==> config.mk <==
export PLATFORM = ihp-sg13g2
export DESIGN_NAME = ppl_pc_gen
export DESIGN_NICKNAME = d
export VERILOG_FILES = /design/src/rtl/ppl_pc_gen.sv
export SDC_FILE = /design/constraint.sdc
export NUM_CORES = 1
export LEC_CHECK = 0
export ABC_AREA = 1
export BUFFER_PORTS_ARGS = -buffer_cell sg13g2_buf_1
export CORE_MARGIN = 24
export CORE_UTILIZATION = 61
export CTS_CLUSTER_SIZE = 7
export DETAILED_ROUTE_END_ITERATION = 10
export PLACE_DENSITY = 0.88
export SLEW_MARGIN = 20
export SYNTH_ARGS = -nofsm -noshare
export SYNTH_HDL_FRONTEND = slang
export SYNTH_SLANG_ARGS = --single-unit
==> constraint.sdc <==
create_clock -name clk -period 4.9 [get_ports clk]
set_input_delay 0.49 -clock clk [delete_from_list [all_inputs] [get_ports clk]]
set_output_delay 0.49 -clock clk [all_outputs]
set_load 0.02 [all_outputs]
==> src/rtl/ppl_pc_gen.sv <==
// ppl_pc_gen: fetch-stage program-counter generator with an internal
// next-PC select (sequential step, redirect, exception vector) and a
// one-entry pending slot that holds a redirect arriving during a stall.
//
// Ports:
//   clk         in   rising-edge clock
//   reset       in   asynchronous active-low reset
//   pcContinue  in   advance enable, 0 = stall
//   redirect    in   take redirectPc
//   redirectPc  in   redirect target
//   excReq      in   exception request, load EXC_VECTOR
//   pcOut       out  current fetch address
//   pcValid     out  pcOut is a real fetch
//   redirTaken  out  pcOut was just loaded from a non-sequential target
//   pendValid   out  pending slot occupied
//   alignFault  out  sticky misaligned-redirect flag
//                    (present only with PPL_PC_ALIGN_CHECK_EN)
//
// Optional feature macro: PPL_PC_ALIGN_CHECK_EN

module ppl_pc_gen #(
   parameter int unsigned      WIDTH      = 32,
   parameter int unsigned      STEP       = 4,
   parameter logic [WIDTH-1:0] RESET_PC   = {WIDTH{1'b1}} << 2,
   parameter logic [WIDTH-1:0] EXC_VECTOR = WIDTH'(32'h0000_0180)
) (
   input  logic             clk,
   input  logic             reset,
   input  logic             pcContinue,
   input  logic             redirect,
   input  logic [WIDTH-1:0] redirectPc,
   input  logic             excReq,
   output logic [WIDTH-1:0] pcOut,
   output logic             pcValid,
   output logic             redirTaken,
`ifdef PPL_PC_ALIGN_CHECK_EN
   output logic             pendValid,
   output logic             alignFault
`else
   output logic             pendValid
`endif
);

   localparam logic [WIDTH-1:0] STEP_W = WIDTH'(STEP);

   typedef enum logic [1:0] {
      IDLE = 2'd0,
      RUN  = 2'd1,
      PEND = 2'd2
   } state_t;

   state_t           state;
   logic [WIDTH-1:0] slotPc;
   logic             excFlag;

   logic             alignBad;
   logic             excEff;
   logic             redirEff;
   logic [WIDTH-1:0] nextPc;
   logic             nextNonSeq;

`ifdef PPL_PC_ALIGN_CHECK_EN
   localparam logic [WIDTH-1:0] ALIGN_MASK = STEP_W - WIDTH'(1);
   logic alignFaultQ;

   // A misaligned redirect is promoted to an exception request.
   assign alignBad   = redirect && ((redirectPc & ALIGN_MASK) != '0);
   assign alignFault = alignFaultQ;
`else
   assign alignBad   = 1'b0;
`endif

   assign excEff    = excReq | alignBad;
   assign redirEff  = redirect & ~alignBad;
   assign pendValid = (state == PEND);

   // Target priority: exception > redirect > pending slot > sequential.
   always_comb begin
      nextPc     = pcOut + STEP_W;
      nextNonSeq = 1'b0;
      if (excEff) begin
         nextPc     = EXC_VECTOR;
         nextNonSeq = 1'b1;
      end else if (redirEff) begin
         nextPc     = redirectPc;
         nextNonSeq = 1'b1;
      end else if (state == PEND) begin
         nextPc     = slotPc;
         nextNonSeq = 1'b1;
      end
   end

   always_ff @(posedge clk or negedge reset) begin
      if (!reset) begin
         state       <= IDLE;
         pcOut       <= RESET_PC;
         pcValid     <= 1'b0;
         redirTaken  <= 1'b0;
         slotPc      <= '0;
         excFlag     <= 1'b0;
`ifdef PPL_PC_ALIGN_CHECK_EN
         alignFaultQ <= 1'b0;
`endif
      end else begin
`ifdef PPL_PC_ALIGN_CHECK_EN
         if (alignBad)
            alignFaultQ <= 1'b1;
`endif
         if (pcContinue) begin
            pcOut      <= nextPc;
            pcValid    <= 1'b1;
            redirTaken <= nextNonSeq;
            excFlag    <= 1'b0;
            state      <= RUN;
         end else begin
            redirTaken <= 1'b0;
            if (excEff) begin
               slotPc  <= EXC_VECTOR;
               excFlag <= 1'b1;
               state   <= PEND;
            end else if (redirEff && !excFlag) begin
               // Newer redirect replaces an older one, never an exception.
               slotPc  <= redirectPc;
               state   <= PEND;
            end
         end
      end
   end

endmodule

==> results.ini, run 1 <==
[outcome]
outcome = complete, but fails checks
violations = fanout limit

[floorplanning]
io_pins = 72
rows = 27
core_area_um2 = 10700
fp.dieArea_um2 = 23400
taps = 0
die_h_um = 153
initial_utilization_pct = 63.0
die_width_um = 153

[hold_path]
hold_depth = 2
hold_path_class = reg2reg

[pwr]
leakage_nw = 225
p_int_mw = 1.14
netSwitchingPower_uw = 297
seq_power_share_pct = 59.6
swShare_pct = 20.6
clkPwrFrac_pct = 28.5
ir_drop_mv = 2.57
combPwrFrac_pct = 11.9
p_per_area_nw_per_um2 = 185

[setup_path]
crit_type = reg2reg
worstPathCellList = nor2_2 -> nand4_1 -> nor3_2 -> nand4_1 -> nor3_2 -> nand4_1 -> nor3_2 -> nand4_1 -> nor2_2 -> nand2_2 -> nor2_2 -> nand2_2 -> nor2_2 -> o21ai_1 -> nand2_1 -> nand2_1
worst-path-stages = 16
slowest_delay_ps = 280
crit_family = simple AND/OR/NAND/NOR gates
worst-path-buf-inv = 0
worst_setup_path_start_kind = flip-flop
end_kind = flip-flop
slowest_stage = nand4_1
critical_path.max_fanout = 4
reg2reg_depth = 16
arrival_ps = 2780
required_ps = 5120

[yosys]
netlist.area_leader.share_pct = 50.2
yosys_warnings = 1
syn_nets = 489
post_synth_instance_area_um2 = 6730
syn_inst = 452
synth_common_cells = 69 x dfrbpq_1, 68 x nand3_1, 66 x inv_1
syn_area_per_cell_um2 = 14.9
synth-main-ff-cell = dfrbpq_1
synth-seq-cells = 69
synth_area_leaders = dfrbpq_1 50%, nand3_1 9.2%, a21oi_1 7.9%
ys_seq_area_share_pct = 50.2
yosys.area.top_type = dfrbpq_1
synth_most_common_cell = dfrbpq_1
yosysUniqueCellTypes = 23

[timing]
hold_violations = 0
tns_ps = 0
drv_fanout = 1
fmax_ghz = 0.390
setup_viol = 0
hold-worst-slack_ps = 290
min_period_over_period_pct = 52.3
fin_crit_ps = 2560
slew_violations = 0
max_slew_margin_pct = 87.9
worst_pin_slew_ps = 304
clock_skew_ps = 2.83
rsz0062_at_grt = no

[placed_design]
port-buffer-count = 71
gp_congestion = 0.516
hpwlAfterDp_um = 11200

[cells_and_area]
fill_cells = 494
syn_to_final_growth_pct = 15.7
nets = 597
ff_latch_area_um2 = 3380
post-route-util_pct = 73.0
multi_input_area_um2 = 2730
drive_gt1_share_pct = 5.80
antennaDiodeCount = 0

[detailed_routing]
drt-total-wl_um = 14300
drtIter0Drc = 387
vias = 3539
first_pass_iters = 4
viasPerCell = 6.22
antenna_left = 0
wl_per_cell_um = 25.0
drc = 0

[grt]
grt_pass1_wl_um = 22800
antenna_found_initial = 0
grt_max_degree = 17
grt_pass1_vias = 3597
grt_usage_pct = 8.52
grt_remaining_overflow = 0

[cts]
cts_setup_buffers = 0
clk_path_buf_depth = 2
clk_latency_ps = 340
cts.sinks = 69
cts_root_buffer = buf_4
cts.clk_slew.worst_paths_ps = 30
cts_buffers = 17
ctsHoldBuffers = 0
cts_resized = 0
cts_tree = built
cts_max_level = 4

[run]
maxCapViolCount = 0

registers in the layout (all words and copies together), names as in the netlist:
name        cells
excFlag         1
pcValid         1
pcOut          32
slotPc         32
state           2
redirTaken      1
stage by stage:
step | worst slack [ps] | power (mW) | std cells | area [um2]
floorplan | 2780 | 0.968 | 452 | 6730
finish | 2340 | 1.44 | 569 | 7790
CTS | 2320 | 1.44 | 569 | 7790
detailed placement | 2330 | 1.03 | 541 | 7340
global route | 2000 | 1.50 | 569 | 7790
global placement | 2510 | 1.03 | 541 | 7340
worst reg2reg max path: cells and delay by family, from the launching register on:
kind / cells / stage delay [ps]
AO/OA/AOI/OAI: 1 / 70
flip-flops: 1 / 190
AND/OR/NAND/NOR: 15 / 2200
routing by layer:
| metal | wire length [um] | GRT usage [%] | part of all wire (%) | vias to the layer above |
|---|---|---|---|---|
| Metal5 | 13 | 0 | 0.091 | - |
| Metal4 | 622 | 0.289 | 4.4 | 6 |
| Metal3 | 6470 | 13.6 | 45 | 123 |
| Metal2 | 7140 | 21.1 | 50 | 1609 |
| Metal1 | - | - | - | 1801 |
worst paths after layout:
path                       startpoint    endpoint  slack (ps)
min in group asynchronous       reset  slotPc[31]         400
hold / removal             slotPc[18]  slotPc[18]         290
setup / recovery             pcOut[2]   pcOut[29]        2340
max in group asynchronous       reset     excFlag        3710
hold reg to reg            slotPc[18]  slotPc[18]         290
setup reg to reg             pcOut[2]   pcOut[29]        2340
layout by cell type (no fill, tap or decap):
cell      instances
a21oi_1          59
a221oi_1          7
a22oi_1           5
buf_1           116
buf_4             1
buf_8            16
dfrbpq_1         69
inv_1            77
inv_2             2
inv_4             1
mux2_1           14
nand2_1          46
nand2_2           5
nand2b_1          2
nand3_1          68
nand4_1           5
nor2_1           13
nor2_2            4
nor2b_1          13
nor3_2            4
nor4_1            1
o21ai_1          40
xnor2_1           1
cells by family after synthesis:
group | after synthesis | share of synthesized area [%]
XOR/XNOR | 1 | 0.216
AND/OR/NAND/NOR | 161 | 20.9
buffers and inverters | 96 | 9.22
flip-flops | 69 | 50.2
AO/OA/AOI/OAI | 111 | 15.7
multiplexers | 14 | 3.77
area by class of cell:
cell class | count | area share [%]
Clock buffer | 17 | 5.03
Clock inverter | 11 | 0.769
Inverter | 69 | 4.94
Multi-Input combinational cell | 287 | 35.1
Sequential cell | 69 | 43.4
Timing Repair Buffer | 116 | 10.8
power groups by stage:
stage	clock, mW	sequential, mW	combinational (mW)
global placement	0	0.861	0.166
detailed placement	0	0.864	0.170
finish	0.411	0.858	0.172
global route	0.440	0.863	0.193
floorplan	0	0.858	0.110
CTS	0.414	0.858	0.173
Note: power is estimated with default switching activity, not from simulation.
==> inputs of run 2 (changes only) <==
- CORE_UTILIZATION: 61 -> 51
- PLACE_DENSITY: 0.88 -> 0.78
- clock period: 4.9 -> 2.3 ns (I/O delays scaled with it)
==> run 2 against run 1 <==
  * The flow still finishes with violations (fanout limit)
  * Design area is 1.8% higher
  * Critical path depth is 2 higher
  * Worst hold slack worse by 190 ps
  * Sequential power up 110%
  * Final cell count grew 2.8%
  * Fmax grew 13%
  * Clock skew is 1.1 ps lower
  * Via count fell by 0.76%
  * Global-route usage decreased by 1.1 points
  * Clock-buffer cell count did not move
  * Largest cell class unchanged
==> results.ini, run 2 (synthesis gave the netlist of run 1 again) <==
[outcome]
outcome = complete, but fails checks
violations = fanout limit

[timing]
fmax_ghz = 0.439
min_period_over_period_pct = 99.0
fin_crit_ps = 2280
tns_ps = 0
slew_violations = 0
hold_violations = 0
max_slew_margin_pct = 85.7
clock_skew_ps = 1.75
hold-worst-slack_ps = 103
drv_fanout = 1
setup_viol = 0
rsz0062_at_grt = yes
worst_pin_slew_ps = 358

[cts]
clk_latency_ps = 330
cts.clk_slew.worst_paths_ps = 30
cts_buffers = 17
cts_max_level = 4
cts.sinks = 69
ctsHoldBuffers = 0
cts_tree = built
clk_path_buf_depth = 2
cts_root_buffer = buf_4

[floorplanning]
die_h_um = 163
core_area_um2 = 12600
initial_utilization_pct = 53.5
io_pins = 72
die_width_um = 163
rows = 29
taps = 0
fp.dieArea_um2 = 26500

[setup_path]
slowest_stage = nand4_1
worst_setup_path_start_kind = flip-flop
end_kind = flip-flop
slowest_delay_ps = 200
arrival_ps = 2500
critical_path.max_fanout = 4
crit_type = reg2reg
required_ps = 2520
worstPathCellList = nor2_2 -> nand4_1 -> nor3_2 -> nand4_1 -> buf_2 -> nor3_2 -> nand4_1 -> nor3_2 -> nand4_1 -> buf_4 -> nor2_2 -> nand2_2 -> nor2_2 -> nand3_1 -> nand2_1 -> nand2_2 -> nand2_2 -> nand2_2
rrSetupSlack_ps = 20

[cells_and_area]
post-route-util_pct = 63.1
drive_gt1_share_pct = 6.67
antennaDiodeCount = 0
multi_input_area_um2 = 2740
largestRegisters = pcOut (32), slotPc (32), state (2)
ff_latch_area_um2 = 3380
fill_cells = 669
final_cell_mix = 129 x buf_1, 77 x inv_1, 68 x nand3_1, 68 x dfrbpq_1, 59 x a21oi_1
final_common_cell = buf_1
syn_to_final_growth_pct = 17.8
instances_no_fill = 585
nets = 613

[grt]
grt_remaining_overflow = 0
grt_usage_pct = 7.44
grt_max_degree = 17
grt_pass1_wl_um = 22600
grt_pass1_vias = 3615
antenna_found_initial = 0

[pwr]
ir_drop_mv = 5.08
p_per_area_nw_per_um2 = 388
leakage_nw = 331
fin_total_pwr_mw = 3.08

[detailed_routing]
drtIter0Drc = 289
wl_per_cell_um = 24.2
first_pass_iters = 4
vias = 3512
metal2Wirelength_um = 7200
antenna_left = 0
drt-total-wl_um = 14200
highest_layer = Metal4
route.metal3.wl_um = 6550
drc = 0
viasPerCell = 6.00
wl_metal4_um = 424

[run]
maxCapViolCount = 0

[hold_path]
hold_path_class = in2reg

[placed_design]
dp.cells = 545
hpwlAfterDp_um = 11100
port-buffer-count = 71
gp_congestion = 0.520

[run 2: area by class of cell]
cell class	instances	share of cell area, %
clock buffer	17	4.94
clock inverter	11	0.755
inverter	69	4.85
multi-input combinational	287	34.5
sequential	69	42.6
timing repair buffer	132	12.3
[run 2: worst paths after layout]
check	to	from	cells after the start
max in group asynchronous	pcOut[15]	reset	4
hold / removal	slotPc[12]	redirectPc[12]	3
setup reg to reg	pcOut[28]	pcOut[3]	18
min in group asynchronous	pcValid	reset	2
setup / recovery	pcOut[28]	pcOut[3]	18
hold reg to reg	pcValid	pcValid	1
[run 2: layer usage]
metal / global-route usage [%] / vias up
Metal4: 0.0514 / 0
Metal3: 11.8 / 85
Metal2: 18.6 / 1598
Metal5: 0 / -
Metal1: - / 1829
[run 2: per-stage QoR]
step	setup WS, ps	area, um2
after CTS	15.4	7820
after global routing	-153	7930
after floorplan	178	6730
after detailed placement	25.3	7370
final	21.9	7930
after global placement	141	7370
[run 2: where the power goes]
| group | switching [mW] | internal, mW |
|---|---|---|
| Clock | 0.347 | 0.538 |
| Sequential | 0.0548 | 1.77 |
| Combinational | 0.235 | 0.129 |
| Total | 0.637 | 2.44 |
[run 2: critical path, delay by kind of cell, from the launching register on]
kind          cells  cell delay [ps]
flops             1              190
simple gates     16             1730
buf+inv           2              230
[run 2: repair_timing]
| item | in CTS | in global routing |
|---|---|---|
| endpoints found under the setup margin | 0 | 9 |
| resized for setup | 0 | 3 |
| setup buffers | 0 | 14 |
==> inputs of run 3 (changes only) <==
- ABC_AREA: 1 -> unset
- CORE_UTILIZATION: 51 -> 52
- PLACE_DENSITY: 0.78 -> 0.79
==> run 3 against run 2 <==
  * The flow still finishes with violations (fanout limit)
  * Clock skew up 4.6 ps
  * Final cell count is 5.8% higher
  * Total power shrank 3.7%
  * Non-clock buffer count decreased by 2
  * Sequential share of layout area shrank 2.3 points
  * Clock power shrank 0.9%
  * Flip-flop and latch count unchanged
  * Critical path type is now reg2out
==> results.ini, run 3 <==
[outcome]
outcome = complete, but fails checks
violations = fanout limit

[pwr]
p_per_area_nw_per_um2 = 353
ir_drop_mv = 3.62
leakage_nw = 350
fin_total_pwr_mw = 2.96

[placed_design]
hpwlAfterDp_um = 13100
port-buffer-count = 71
dp.cells = 591
gp_congestion = 0.502
place_area_um2 = 7930
pre_cts_ws_ps = 668

[yosys]
post_synth_instance_area_um2 = 7330
netlist.area_leader.share_pct = 46.1
syn_inst = 503
synth.area.mux_share_pct = 0.248
synth-xor-area-share_pct = 0
synth_area_leaders = dfrbpq_1 46%, nand2_1 8.1%, o21ai_1 7.8%
synth_compound_area_share_pct = 19.2
syn_nets = 540
synth_common_cells = 82 x nand2_1, 69 x dfrbpq_1, 63 x o21ai_1
syn_area_per_cell_um2 = 14.6
yosys.area.top_type = dfrbpq_1
yosysUniqueCellTypes = 29
yosys.area_share.simple_pct = 26.8
synth-main-ff-cell = dfrbpq_1
synth_most_common_cell = nand2_1
synth-seq-cells = 69
yosys_warnings = 1
synth_comb_area_leader = simple AND/OR/NAND/NOR gates
ys_seq_area_share_pct = 46.1

[detailed_routing]
first_pass_iters = 5
antenna_left = 0
vias = 4040
drt-total-wl_um = 16400
viasPerCell = 6.53
wl_per_cell_um = 26.5
drtIter0Drc = 272
drc = 0

[setup_path]
slowest_delay_ps = 220
required_ps = 2070
critical_path.max_fanout = 8
r2r_start = pcOut[2]
worst_setup_path_start_kind = flip-flop
crit_top_cell = buf_1
crit_family = buffers and inverters
crit_type = reg2out
end_kind = output port
arrival_ps = 1530
worstPathCellList = nor2b_1 -> buf_1 -> buf_1 -> buf_1 -> buf_1
worst-path-buf-inv = 4
cp-startpoint = state[1]
slowest_stage = nor2b_1

[grt]
grt_pass1_vias = 3993
grt_remaining_overflow = 0
grt_pass1_wl_um = 25900
grt_max_degree = 17
antenna_found_initial = 0
grt_usage_pct = 8.07

[cts]
cts_buffers = 17
clk_latency_ps = 340
cts_tree = built
cts.sinks = 69
ctsHoldBuffers = 0
clk_path_buf_depth = 2
cts_max_level = 4
cts_setup_buffers = 0
cts.clk_slew.worst_paths_ps = 30
cts_root_buffer = buf_4
cts_resized = 0

[timing]
drv_fanout = 1
min_period_over_period_pct = 76.6
slew_violations = 0
clock_skew_ps = 6.36
hold-worst-slack_ps = 79.7
rsz0062_at_grt = no
postLayoutSetupSlackWorst_ps = 537
fmax_ghz = 0.567
fin_crit_ps = 1760
tns_ps = 0
worst_pin_slew_ps = 567
max_slew_margin_pct = 77.4
hold_violations = 0
setup_viol = 0

[hold_path]
min_from = redirectPc[25]
hold_path_class = in2reg

[cells_and_area]
final_common_cell = buf_1
instances_no_fill = 619
fin_area_um2 = 8380
post-route-util_pct = 62.4
drive_gt1_share_pct = 5.49
antennaDiodeCount = 0
final_cell_mix = 129 x buf_1, 82 x nand2_1, 69 x dfrbpq_1
syn_to_final_growth_pct = 14.4
nets = 647
largestRegisters = pcOut (32), slotPc (32), state (2)

[floorplanning]
rows = 30
core_area_um2 = 13400
die_h_um = 167
io_pins = 72
taps = 0
initial_utilization_pct = 54.5
fp.dieArea_um2 = 27800
die_width_um = 167

[run]
maxCapViolCount = 0

## run 3: cell count changes after synthesis, moves of 9 or more
| cell | previous run | this run |
|---|---|---|
| nand3_1 | 68 | 5 |
| a21oi_1 | 59 | 15 |
| nand2_1 | 46 | 82 |
| a22oi_1 | 5 | 35 |
| inv_1 | 66 | 40 |
| nor3_1 | 0 | 23 |
| o21ai_1 | 40 | 63 |
| nor2_1 | 13 | 33 |
| mux2_1 | 14 | 1 |
| nor2b_1 | 13 | 23 |
| buf_2 | 0 | 9 |
| nor4_2 | 0 | 9 |
## run 3: final cells by class
type / count / area (um2)
multi-input combinational: 352 / 3390
fill: 743 / 5060
timing repair buffer: 130 / 945
inverter: 40 / 218
sequential: 69 / 3380
clock buffer: 17 / 392
clock inverter: 11 / 59.9
## run 3: routing by layer
metal   part of all wire, %  global-route usage, %  routed length (um)  vias to the layer above
Metal5                 0.13                      0                  22                        -
Metal1                    -                      -                   -                     2028
Metal4                  5.6                  0.318                 913                        6
Metal2                   50                   20.1                8160                     1839
Metal3                   45                   12.7                7320                      167
## run 3: worst paths after layout
path / endpoint / slack (ps) / depth (start not counted)
min: slotPc[25] / 80 / 3
max in group asynchronous: slotPc[12] / 1480 / 4
max: pendValid / 540 / 5
max reg2reg: pcOut[22] / 640 / 6
min in group asynchronous: slotPc[20] / 220 / 1
min reg2reg: slotPc[6] / 280 / 2
## run 3: logic make-up after synthesis
family          count (synthesis)
simple gates                  215
flops                          69
buf+inv                        82
mux                             1
compound gates                136
## run 3: worst reg2reg max path, stage by stage (launching register included)
cell and delay (ps):
dfrbpq_1 210, nor4_2 260, nand3_1 340, buf_1 240
nor4_1 250, o21ai_1 100, a221oi_1 120
## run 3: power breakdown
| part | internal, mW | switching, mW |
|---|---|---|
| Clock | 0.538 | 0.339 |
| Sequential | 1.71 | 0.0513 |
| Combinational | 0.113 | 0.213 |
| Total | 2.36 | 0.603 |
